--- config.mk ---
export PLATFORM = asap7
export DESIGN_NAME = single_wire_io_sequencer
export DESIGN_NICKNAME = d
export VERILOG_FILES = /design/src/rtl/single_wire_io_sequencer.sv
export SDC_FILE = /design/constraint.sdc
export NUM_CORES = 1
export LEC_CHECK = 0
export BUFFER_PORTS_ARGS = -buffer_cell BUFx2_ASAP7_75t_R
export CAP_MARGIN = 20
export CELL_PAD_IN_SITES_DETAIL_PLACEMENT = 1
export CELL_PAD_IN_SITES_GLOBAL_PLACEMENT = 2
export CORE_UTILIZATION = 40
export CORNER = BC
export DETAILED_ROUTE_END_ITERATION = 6
export PLACE_DENSITY = 0.91
export SYNTH_ARGS = -nofsm -noshare
export SYNTH_HDL_FRONTEND = slang
export SYNTH_SLANG_ARGS = --single-unit
export TNS_END_PERCENT = 30
--- constraint.sdc ---
# times in ps, capacitances in fF
create_clock -name CLK -period 335 [get_ports CLK]
set_input_delay 33.5 -clock CLK [delete_from_list [all_inputs] [get_ports CLK]]
set_output_delay 33.5 -clock CLK [all_outputs]
set_load 10 [all_outputs]
--- src/rtl/single_wire_io_sequencer.sv ---
`default_nettype none
// ============================================================================
// Module      : single_wire_io_sequencer
// Description : Bit-serial sequencer for one bidirectional pin. A write
//               drives WIDTH bits MSB first, checks each driven bit against
//               the synchronized pin, and then releases the bus for a
//               turnaround period. A read samples WIDTH bits from the pin
//               and returns them as a parallel word.
// Revision    : 1.0 - initial release
// ----------------------------------------------------------------------------
// Parameters
//   WIDTH        bits per transaction (1..32)
//   CLKS_PER_BIT clock cycles per bit period (3..255)
//   TURN_BITS    bit periods of released bus after a write (1..15)
// Ports
//   CLK        in   sole clock, rising edge
//   reset      in   asynchronous, active-high reset
//   req_valid  in   request present
//   req_ready  out  request can be accepted this cycle (IDLE only)
//   req_write  in   1 = write (drive pin), 0 = read (sample pin)
//   req_data   in   write payload, MSB sent first
//   rsp_valid  out  one-cycle pulse, read data available
//   rsp_data   out  read payload, first sampled bit in MSB
//   dout       out  pin output data (I/O cell D_OUT_0)
//   dout_en    out  pin output enable (I/O cell OUTPUT_ENABLE)
//   din        in   raw pin input (I/O cell D_IN_0), asynchronous to CLK
//   collision  out  one-cycle pulse, a driven bit was read back wrong
// ============================================================================
module single_wire_io_sequencer #(
   parameter int WIDTH        = 8,
   parameter int CLKS_PER_BIT = 4,
   parameter int TURN_BITS    = 1
) (
   input  logic             CLK,
   input  logic             reset,
   input  logic             req_valid,
   output logic             req_ready,
   input  logic             req_write,
   input  logic [WIDTH-1:0] req_data,
   output logic             rsp_valid,
   output logic [WIDTH-1:0] rsp_data,
   output logic             dout,
   output logic             dout_en,
   input  logic             din,
   output logic             collision
);

   // Counter widths cover the largest legal parameter values.
   localparam int CYC_W = 8;
   localparam int BIT_W = 6;

   localparam logic [CYC_W-1:0] LAST_CYC      = CYC_W'(CLKS_PER_BIT - 1);
   localparam logic [BIT_W-1:0] LAST_DATA_BIT = BIT_W'(WIDTH - 1);
   localparam logic [BIT_W-1:0] LAST_TURN_BIT = BIT_W'(TURN_BITS - 1);

   localparam logic [1:0] ST_IDLE   = 2'd0;
   localparam logic [1:0] ST_DRIVE  = 2'd1;
   localparam logic [1:0] ST_SAMPLE = 2'd2;
   localparam logic [1:0] ST_TURN   = 2'd3;

   logic [1:0]       state;
   logic [1:0]       state_next;
   logic             sync_meta;
   logic             din_s;
   logic [CYC_W-1:0] cyc_cnt;
   logic [BIT_W-1:0] bit_cnt;
   logic [WIDTH-1:0] shreg;
   logic [WIDTH-1:0] shift_in;
   logic             accept;
   logic             bit_end;
   logic             data_done;
   logic             turn_done;
   logic             mismatch;

   // ------------------------------------------------------------------------
   // Pin input synchronizer
   // ------------------------------------------------------------------------
   always_ff @(posedge CLK or posedge reset) begin
      if (reset) begin
         sync_meta <= 1'b0;
         din_s     <= 1'b0;
      end else begin
         sync_meta <= din;
         din_s     <= sync_meta;
      end
   end

   // ------------------------------------------------------------------------
   // Bit-timing decodes
   // ------------------------------------------------------------------------
   assign accept    = req_valid && req_ready;
   assign bit_end   = (cyc_cnt == LAST_CYC);
   assign data_done = bit_end && (bit_cnt == LAST_DATA_BIT);
   assign turn_done = bit_end && (bit_cnt == LAST_TURN_BIT);
   // The synchronizer lags the pin by two cycles; with at least three cycles
   // per bit the synchronized value reflects the current bit by its last cycle.
   assign mismatch  = bit_end && (din_s != shreg[WIDTH-1]);

   // Shift register value with the synchronized pin appended at the LSB.
   generate
      if (WIDTH == 1) begin : g_shift_narrow
         assign shift_in = din_s;
      end else begin : g_shift_wide
         assign shift_in = {shreg[WIDTH-2:0], din_s};
      end
   endgenerate

   // ------------------------------------------------------------------------
   // FSM: state register
   // ------------------------------------------------------------------------
   always_ff @(posedge CLK or posedge reset) begin
      if (reset) begin
         state <= ST_IDLE;
      end else begin
         state <= state_next;
      end
   end

   // ------------------------------------------------------------------------
   // FSM: next-state logic
   // ------------------------------------------------------------------------
   always_comb begin
      state_next = state;
      case (state)
         ST_IDLE: begin
            if (accept) begin
               state_next = req_write ? ST_DRIVE : ST_SAMPLE;
            end
         end
         ST_DRIVE: begin
            // A wrong read-back aborts the remaining bits straight into TURN.
            if (mismatch || data_done) begin
               state_next = ST_TURN;
            end
         end
         ST_SAMPLE: begin
            if (data_done) begin
               state_next = ST_IDLE;
            end
         end
         ST_TURN: begin
            if (turn_done) begin
               state_next = ST_IDLE;
            end
         end
         default: state_next = ST_IDLE;
      endcase
   end

   // ------------------------------------------------------------------------
   // FSM: outputs
   // ------------------------------------------------------------------------
   always_comb begin
      req_ready = 1'b0;
      dout_en   = 1'b0;
      dout      = 1'b0;
      collision = 1'b0;
      case (state)
         ST_IDLE: begin
            // Held low for the whole reset pulse, not only until the
            // asynchronous clear of the state register.
            req_ready = !reset;
         end
         ST_DRIVE: begin
            dout_en   = 1'b1;
            dout      = shreg[WIDTH-1];
            collision = mismatch;
         end
         default: begin
            req_ready = 1'b0;
         end
      endcase
   end

   // ------------------------------------------------------------------------
   // Bit and cycle counters: both restart whenever the state changes, so
   // every entry into DRIVE, SAMPLE or TURN begins at bit 0, cycle 0.
   // ------------------------------------------------------------------------
   always_ff @(posedge CLK or posedge reset) begin
      if (reset) begin
         cyc_cnt <= '0;
         bit_cnt <= '0;
      end else if (state_next != state) begin
         cyc_cnt <= '0;
         bit_cnt <= '0;
      end else if (state != ST_IDLE) begin
         if (bit_end) begin
            cyc_cnt <= '0;
            bit_cnt <= bit_cnt + 1'b1;
         end else begin
            cyc_cnt <= cyc_cnt + 1'b1;
         end
      end
   end

   // ------------------------------------------------------------------------
   // Shared shift register: loaded with the payload on a write, filled from
   // the pin on a read. Its MSB is always the bit currently on the wire.
   // ------------------------------------------------------------------------
   always_ff @(posedge CLK or posedge reset) begin
      if (reset) begin
         shreg <= '0;
      end else begin
         case (state)
            ST_IDLE: begin
               if (accept) begin
                  shreg <= req_data;
               end
            end
            ST_DRIVE: begin
               if (bit_end) begin
                  shreg <= shreg << 1;
               end
            end
            ST_SAMPLE: begin
               if (bit_end) begin
                  shreg <= shift_in;
               end
            end
            default: begin
               shreg <= shreg;
            end
         endcase
      end
   end

   // ------------------------------------------------------------------------
   // Read response: the final sample goes straight into rsp_data so the
   // word is complete in the first IDLE cycle, alongside the rsp_valid pulse.
   // ------------------------------------------------------------------------
   always_ff @(posedge CLK or posedge reset) begin
      if (reset) begin
         rsp_valid <= 1'b0;
         rsp_data  <= '0;
      end else begin
         rsp_valid <= (state == ST_SAMPLE) && data_done;
         if ((state == ST_SAMPLE) && data_done) begin
            rsp_data <= shift_in;
         end
      end
   end

endmodule
`default_nettype wire

==> flow_metrics.tcl, run 1 <==
set metrics [dict create \
    syn_avg_cell_area_um2 0.151 \
    ys_warn_count 1 \
    rows 30 \
    crit_start "cyc_cnt[0]" \
    first_pass_iters 3 \
    drc 0 \
    final_util_pct 49.6 \
    critPathMaxFanout 10 \
    async_flop_share_pct 100 \
    r2r_cells 5 \
    htreeDepth 2 \
    ys_ff_latch 35 \
    grtUsageTotal_pct 6.25 \
    r2r_start "state[1]" \
    maxSlewHeadroom_pct 73.3 \
    ctsResizeCount 0 \
    p_leak_nw 15.5 \
    synth_top_cell_area_share_pct 47.9 \
    setup_viol 0 \
    p_per_area_nw_per_um2 20300 \
    worstMarginPinSlew_ps 85.4 \
    synth_compound_area_share_pct 16.3 \
    cp_data_arrival_time_ps 236 \
    synth.cell_area_um2 27.7 \
    crit_required_ps 302 \
    final_area_um2 33.2 \
    hold_buffers 1 \
    yosysMostFrequentCell "DFFASRHQNx1" \
    hold_path_class "input port to flop" \
    synthXorXnorAreaFrac_pct 5.21 \
    drv_slew 0 \
    via_count 1881 \
    via_per_inst 6.19 \
    synthAdderAreaFrac_pct 0 \
    clkSinkCount 35 \
    drt-m2-wl_um 197 \
    overflow 0 \
    skew_ps 3.36 \
    layout.nets 256 \
    outcome "finished clean" \
    hold_ws_ps 3.35 \
    final_cells 304 \
    min_period_ps 269 \
    path_class "flop to output port" \
    io_buffers 25 \
    post_drt_wl_per_cell_um 1.72 \
    io_pins 26 \
    synth.area.top_cells "DFFASRHQNx1, AOI21x1, NAND2x1, XOR2x2, OA211x2" \
    cp-end-kind "output port" \
    m3_length_um 285 \
    fin_tns_setup_ps 0 \
    clk_root_buffer_cell "BUFx2" \
    hpwl_um 374 \
    ys_types 26 \
    ys.flop_type "DFFASRHQNx1" \
    cts_tree "done" \
    top_layer "M5" \
    numCtsBuffers 5 \
    seq_area_frac_synth_pct 47.9 \
    wl_m4_um 28 \
    holdPathStages 2 \
    clkTransAtPathRegs_ps 25 \
    first_global_vias 1826 \
    ant_nets 0 \
    grt_max_degree 37 \
    finalWeightedCongestion 0.530 \
    totalWireLength_um 523 \
    areaGrowthSynthToFinish_pct 19.9 \
    grt_first_pass_wirelength_um 881 \
    max_freq_ghz 3.71 \
    yosys.area.top_type "DFFASRHQNx1" \
    critPathLaunchType "flop" \
    placed_area_um2 32.1 \
    min_from "din" \
    core_area_um2 66.9 \
    clkLatencyLatePin_ps 38 \
    die_width_um 10.3 \
    start_util_pct 41.4 \
    syn_inst 184 \
    synth_commonest_cells "DFFASRHQNx1, INVx1, NAND2x1, AOI21x1, OR3x1" \
    cts_setup_buffers 0 \
    maxCapViolCount 0 \
    antenna_cells 0 \
    period_share_pct 80.4 \
    clock_path_buffers 2 \
    drive_gt1_share_pct 33.6 \
    ir_worst_vdd_mv 4.02 \
    dp_cells 295 \
    nFillCells 456 \
    final-hold-violation-count 0 \
    initialDrtViolationCount 40 \
    die_h_um 10.3 \
    design.die.area_um2 107 \
    synth-simple-area-share_pct 24.8 \
    rsz0062_at_grt "false" \
    synth_comb_area_leader "simple AND/OR/NAND/NOR gates" \
]
[path summary, 6_finish.rpt]
path | end | slack [ps]
worst min register to register | din_s | 32
worst max-delay path | collision | 66
worst max register to register | cyc_cnt[6] | 89
worst min-delay path | sync_meta | 3
min in group asynchronous | bit_cnt[2] | 26
max in group asynchronous | shreg[0] | 282
[placed cells by master (no fill, tap or decap)]
cell type / n
OR4x1: 4
AND2x2: 7
XNOR2x2: 2
OR3x1: 12
AOI21x1: 16
AO21x2: 1
INVx1: 18
XOR2x2: 7
OR5x1: 3
OAI21x1: 5
BUFx2: 31
TIEHIx1: 35
AND4x1: 5
OR2x2: 6
AND4x2: 4
AO221x1: 1
OA21x2: 5
NAND2x1: 18
AND3x2: 6
NOR2x1: 5
OA211x2: 9
AO21x1: 3
BUFx3: 1
NAND3x1: 2
DFFASRHQNx1: 35
BUFx12: 3
[cell families (layout without fill, tap and decap cells)]
kind of cell	after synthesis	count (layout)
xor gates and xnor gates	9	9
buffers and inverters	27	53
DFF	35	35
and+or+nand+nor	72	72
other	1	35
AOI/OAI and AO/OA	40	40
[critical path, stage by stage, from the launching register on]
cell	delay (ps)
DFFASRHQNx1	53
OR2x2	26
OR4x1	48
OR3x1	33
INVx1	8
BUFx2	26
[stage by stage]
step	power [mW]	setup slack (ps)
final	0.673	65.8
after global routing	0.696	55.9
after CTS	0.675	65.3
after detailed placement	0.542	95.4
after global placement	0.537	99.8
after floorplan	0.522	71.7
[flip-flops by register name (all words and copies together) (netlist names)]
register / flops
bit_cnt: 6
din_s: 1
cyc_cnt: 8
rsp_valid: 1
rsp_data: 8
state: 2
shreg: 8
sync_meta: 1
[final cells by class]
type,count,area [µm²],area share (%)
tap,60,1.75,5.27
timing repair buffer,27,1.98,5.97
tie,35,1.53,4.61
inverter,18,0.787,2.37
multi-input combinational,121,12.8,38.6
sequential,35,13.3,39.9
clock buffer,8,1.06,3.20
[power by group]
| part | switching (mW) | leakage [nW] | total [mW] | internal, mW |
|---|---|---|---|---|
| Combinational | 0.174 | 10.7 | 0.302 | 0.128 |
| Clock | 0.0548 | 0.902 | 0.135 | 0.0804 |
| Sequential | 0.0544 | 3.95 | 0.235 | 0.181 |
| Total | 0.283 | 15.5 | 0.673 | 0.389 |
[per-layer routing]
layer	vias to the layer above	global-route usage, %
M7	-	0
M3	82	13.6
M1	712	-
M2	1069	13.2
M6	0	0
M4	18	1.87
M5	0	1.48
Power figures use the tool's default switching activity.
==> run 2, diff against run 1 <==
--- a/config.mk
+++ b/config.mk
@@ -9,10 +9,10 @@
 export CAP_MARGIN = 20
 export CELL_PAD_IN_SITES_DETAIL_PLACEMENT = 1
 export CELL_PAD_IN_SITES_GLOBAL_PLACEMENT = 2
-export CORE_UTILIZATION = 40
+export CORE_UTILIZATION = 36
 export CORNER = BC
 export DETAILED_ROUTE_END_ITERATION = 6
-export PLACE_DENSITY = 0.91
+export PLACE_DENSITY = 0.87
 export SYNTH_ARGS = -nofsm -noshare
 export SYNTH_HDL_FRONTEND = slang
 export SYNTH_SLANG_ARGS = --single-unit
==> constraint.sdc (replaced) <==
# times in ps, capacitances in fF
create_clock -name CLK -period 225 [get_ports CLK]
set_input_delay 22.5 -clock CLK [delete_from_list [all_inputs] [get_ports CLK]]
set_output_delay 22.5 -clock CLK [all_outputs]
set_load 10 [all_outputs]
==> flow_metrics.tcl, run 2 (same netlist as run 1, synthesis figures left out) <==
set metrics [dict create \
    holdPathStages 3 \
    max_freq_ghz 4.58 \
    start_util_pct 36.9 \
    die_width_um 10.8 \
    crit_required_ps 203 \
    post_drt_wl_per_cell_um 1.65 \
    r2r_cells 6 \
    drc 0 \
    path_class "flop to output port" \
    antenna_cells 0 \
    final_area_um2 34.8 \
    via_count 1918 \
    clock_path_buffers 2 \
    period_share_pct 97.0 \
    final_cell_mix "DFFASRHQNx1, TIEHIx1, BUFx2, BUFx3, NAND2x1" \
    io_pins 26 \
    critPathLaunchType "flop" \
    first_global_vias 1867 \
    finalWeightedCongestion 0.508 \
    layout.nets 275 \
    maxSlewHeadroom_pct 74.3 \
    skew_ps 3.13 \
    cp_data_arrival_time_ps 196 \
    critPathMaxFanout 2 \
    p_per_area_nw_per_um2 28500 \
    grt_first_pass_wirelength_um 887 \
    final-hold-violation-count 0 \
    hpwl_um 378 \
    ant_nets 0 \
    hold_path_class "input port to flop" \
    slowest_delay_ps 46 \
    overflow 0 \
    cp-end-kind "output port" \
    placed_area_um2 33.0 \
    cp_slowest_cell "DFFASRHQNx1" \
    clkSinkCount 35 \
    rsz0062_at_grt "true" \
    design.die.area_um2 116 \
    io_buffers 25 \
    worstMarginPinSlew_ps 82.2 \
    ir_worst_vdd_mv 5.66 \
    grtUsageTotal_pct 6.09 \
    via_per_inst 5.87 \
    fin_tns_setup_ps 0 \
    core_area_um2 75.1 \
    initialDrtViolationCount 30 \
    cts_tree "done" \
    outcome "finished clean" \
    areaGrowthSynthToFinish_pct 25.5 \
    first_pass_iters 4 \
    setup_viol 0 \
    rows 32 \
    clk_root_buffer_cell "BUFx2" \
    grt_max_degree 37 \
    p_leak_nw 17.7 \
    drv_slew 0 \
    clkTransAtPathRegs_ps 23 \
    path_cells "OR2x2, OR4x1, BUFx3, OR3x1, INVx1, BUFx6f" \
    htreeDepth 2 \
    die_h_um 10.8 \
    clkLatencyLatePin_ps 38 \
    min_period_ps 218 \
    totalWireLength_um 539 \
    maxCapViolCount 0 \
    drive_gt1_share_pct 39.2 \
    finalPower_uw 989 \
    numCtsBuffers 5 \
    largestRegisters "cyc_cnt x8, rsp_data x8, shreg x8" \
]
## run 2: routing by layer
metal | routed length, µm | GRT usage [%]
M6 | 0 | 0
M7 | 0 | 0
M4 | 31 | 1.83
M2 | 210 | 13.1
M5 | 15 | 1.75
M3 | 281 | 12.9
## run 2: path summary, 6_finish.rpt
kind                            start     endpoint  slack, ps
min in group asynchronous       reset  rsp_data[0]         13
max in group asynchronous       reset     shreg[4]        188
min reg2reg                 sync_meta        din_s         30
max                        cyc_cnt[1]    collision          7
max reg2reg                cyc_cnt[1]   cyc_cnt[2]         12
min                               din    sync_meta          5
## run 2: worst max-delay path: cells and delay by family (launching register included)
family	cells	cell delay, ps
buffers and inverters	3	42
AND/OR/NAND/NOR	3	68
flip-flops	1	46
## run 2: stage by stage
stage | hold WS, ps | instances | setup WS [ps] | utilization [%]
2_1_floorplan | 12.5 | 218 | 14.7 | -
3_3_place_gp | 23.6 | 308 | 18.6 | 43.9
3_5_place_dp | 23.6 | 308 | 14.7 | 43.9
4_1_cts | 4.26 | 326 | 2.20 | 46.1
5_1_grt | 2.90 | 327 | -0.351 | 46.3
6_report | 5.25 | 327 | 6.83 | 46.3
## run 2: timing repair
| action | CTS | global route |
|---|---|---|
| resized for setup | 3 | 1 |
| setup buffers | 8 | 1 |
| gates cloned | 0 | 0 |
| hold buffers | 2 | 0 |
| pin swaps | 3 | 1 |
| setup endpoints to repair | 1 | 2 |
| hold endpoints to repair | 1 | 0 |
## run 2: layout make-up
type                            instances  area (µm²)
Tap cell                               64        1.87
Clock buffer                            8       0.744
Sequential cell                        35        13.3
Tie cell                               35        1.53
Timing Repair Buffer                   46        3.70
Fill cell                             510        40.4
Inverter                               18       0.802
Multi-Input combinational cell        121        12.8
## run 2: power by group
part	leakage [nW]	internal (mW)	switching [mW]	total, mW
clock	0.533	0.0711	0.0787	0.150
sequential	3.95	0.269	0.0540	0.323
combinational	13.2	0.225	0.292	0.516
total	17.7	0.565	0.424	0.989
==> run 3, diff against run 2 <==
--- a/config.mk
+++ b/config.mk
@@ -9,10 +9,13 @@
 export CAP_MARGIN = 20
 export CELL_PAD_IN_SITES_DETAIL_PLACEMENT = 1
 export CELL_PAD_IN_SITES_GLOBAL_PLACEMENT = 2
+export CORE_ASPECT_RATIO = 0.9
+export CORE_MARGIN = 1.5
 export CORE_UTILIZATION = 36
 export CORNER = BC
 export DETAILED_ROUTE_END_ITERATION = 6
 export PLACE_DENSITY = 0.87
+export SKIP_LAST_GASP = 1
 export SYNTH_ARGS = -nofsm -noshare
 export SYNTH_HDL_FRONTEND = slang
 export SYNTH_SLANG_ARGS = --single-unit
==> flow_metrics.tcl, run 3 (same netlist as run 1, synthesis figures left out) <==
set metrics [dict create \
    outcome "finished clean" \
    rsz0062_at_grt "false" \
    fin_tns_setup_ps 0 \
    holdPathStages 3 \
    cp_data_arrival_time_ps 194 \
    numCtsBuffers 5 \
    critPathLaunchType "flop" \
    power_frac_seq_pct 32.7 \
    path_class "flop to output port" \
    final_cell_mix "DFFASRHQNx1, TIEHIx1, BUFx2, NAND2x1, INVx1" \
    min_period_ps 216 \
    clock_path_buffers 2 \
    antenna_cells 0 \
    final-hold-violation-count 0 \
    intPower_uw 563 \
    drc 0 \
    p_per_area_nw_per_um2 28700 \
    swShare_pct 42.6 \
    via_per_inst 6.08 \
    initialDrtViolationCount 81 \
    p_clk_share_pct 15.5 \
    placed_area_um2 33.0 \
    grtUsagem4_pct 1.66 \
    finalWeightedCongestion 0.544 \
    htreeDepth 2 \
    critPathMaxFanout 6 \
    clkLatencyLatePin_ps 38 \
    core_area_um2 74.8 \
    areaGrowthSynthToFinish_pct 23.2 \
    grt_first_pass_wirelength_um 850 \
    setup_viol 0 \
    m3_length_um 236 \
    m2_usage_pct 11.0 \
    clk_root_buffer_cell "BUFx2" \
    pwr-share-comb_pct 51.8 \
    grtUsageTotal_pct 4.78 \
    grt_max_degree 37 \
    cts_tree "done" \
    regToRegSetupSlack_ps 11 \
    setup_ws_ps 8.52 \
    cp-end-kind "output port" \
    first_global_vias 1819 \
    via_count 1927 \
    io_buffers 25 \
    rows 30 \
    totalWireLength_um 524 \
    post_drt_wl_per_cell_um 1.65 \
    p_leak_nw 16.8 \
    clkSinkCount 35 \
    die_width_um 12.2 \
    nFillCells 497 \
    period_share_pct 96.2 \
    die_h_um 11.3 \
    dp_cells 305 \
    first_pass_iters 3 \
    largestRegisters "cyc_cnt x8, rsp_data x8, shreg x8" \
    final_area_um2 34.1 \
    crit_required_ps 203 \
    grtUsagem3_pct 8.95 \
    hpwl_um 395 \
    drt-m2-wl_um 233 \
    clkTransAtPathRegs_ps 22 \
    ant_nets 0 \
    worstMarginPinSlew_ps 81.3 \
    maxSlewHeadroom_pct 74.6 \
    io_pins 26 \
    switchingPower_uw 418 \
    layout.nets 269 \
    max_freq_ghz 4.62 \
    start_util_pct 37.0 \
    overflow 0 \
    design.die.area_um2 139 \
    skew_ps 3.33 \
    drive_gt1_share_pct 37.7 \
    final_cells 317 \
    wl_m4_um 30 \
    r2r_cells 6 \
    ir_worst_vdd_mv 6.69 \
    busiest_layer "M2" \
    place_ws_ps 10.8 \
    maxCapViolCount 0 \
    drv_slew 0 \
    hold_path_class "input port to flop" \
]
-- run 3: cell types whose count changed in the layout (fill, tap and decap cells not counted), sizes merged --
cell / change
BUF: -6
-- run 3: area by class of cell --
class / instances / area (µm²) / share of cell area (%)
Multi-Input combinational cell: 121 / 12.8 / 37.6
Sequential cell: 35 / 13.3 / 38.9
Tap cell: 60 / 1.75 / 5.13
Timing Repair Buffer: 40 / 3.15 / 9.23
Tie cell: 35 / 1.53 / 4.49
Inverter: 18 / 0.802 / 2.35
Clock buffer: 8 / 0.787 / 2.31
-- run 3: power groups by stage --
| stage | Sequential (mW) | Clock [mW] | Combinational [mW] |
|---|---|---|---|
| 2_1_floorplan | 0.330 | 0 | 0.447 |
| 3_3_place_gp | 0.329 | 0 | 0.495 |
| 3_5_place_dp | 0.330 | 0 | 0.498 |
| 4_1_cts | 0.322 | 0.155 | 0.509 |
| 5_1_grt | 0.325 | 0.161 | 0.530 |
| 6_report | 0.321 | 0.152 | 0.508 |
-- run 3: path summary, 6_finish.rpt --
| path | startpoint | end |
|---|---|---|
| max | state[0] | collision |
| min | req_write | state[1] |
| max reg2reg | cyc_cnt[0] | bit_cnt[5] |
| min reg2reg | sync_meta | din_s |
| max in group asynchronous | reset | bit_cnt[2] |
| min in group asynchronous | reset | sync_meta |
-- run 3: routing by layer --
metal	vias up	share of wire [%]
M3	69	45
M1	738	-
M7	-	0
M6	0	0
M4	20	5.7
M2	1100	44
M5	0	4.4
-- run 3: what timing repair did --
action	4_1_cts	5_1_grt
setup buffers	2	0
gates cloned	0	0
pin swaps	2	2
setup endpoints to repair	1	1
hold endpoints to repair	1	0
resized for setup	2	1
hold buffers	2	0
-- run 3: worst max-delay path, stage by stage (launching register included) --
cell and delay, ps:
DFFASRHQNx1 47, BUFx3 21, INVx1 15, NAND2x1 14, OR3x1 29, INVx1 10, BUFx4f 19
-- run 3: metrics by stage --
step / power, mW / util (%) / hold slack (ps)
4_1_cts: 0.986 / 45.6 / 4.07
3_5_place_dp: 0.828 / 44.1 / 23.9
3_3_place_gp: 0.823 / 44.1 / 23.6
2_1_floorplan: 0.777 / - / 12.5
5_1_grt: 1.02 / 45.6 / 3.32
6_report: 0.981 / 45.6 / 4.82
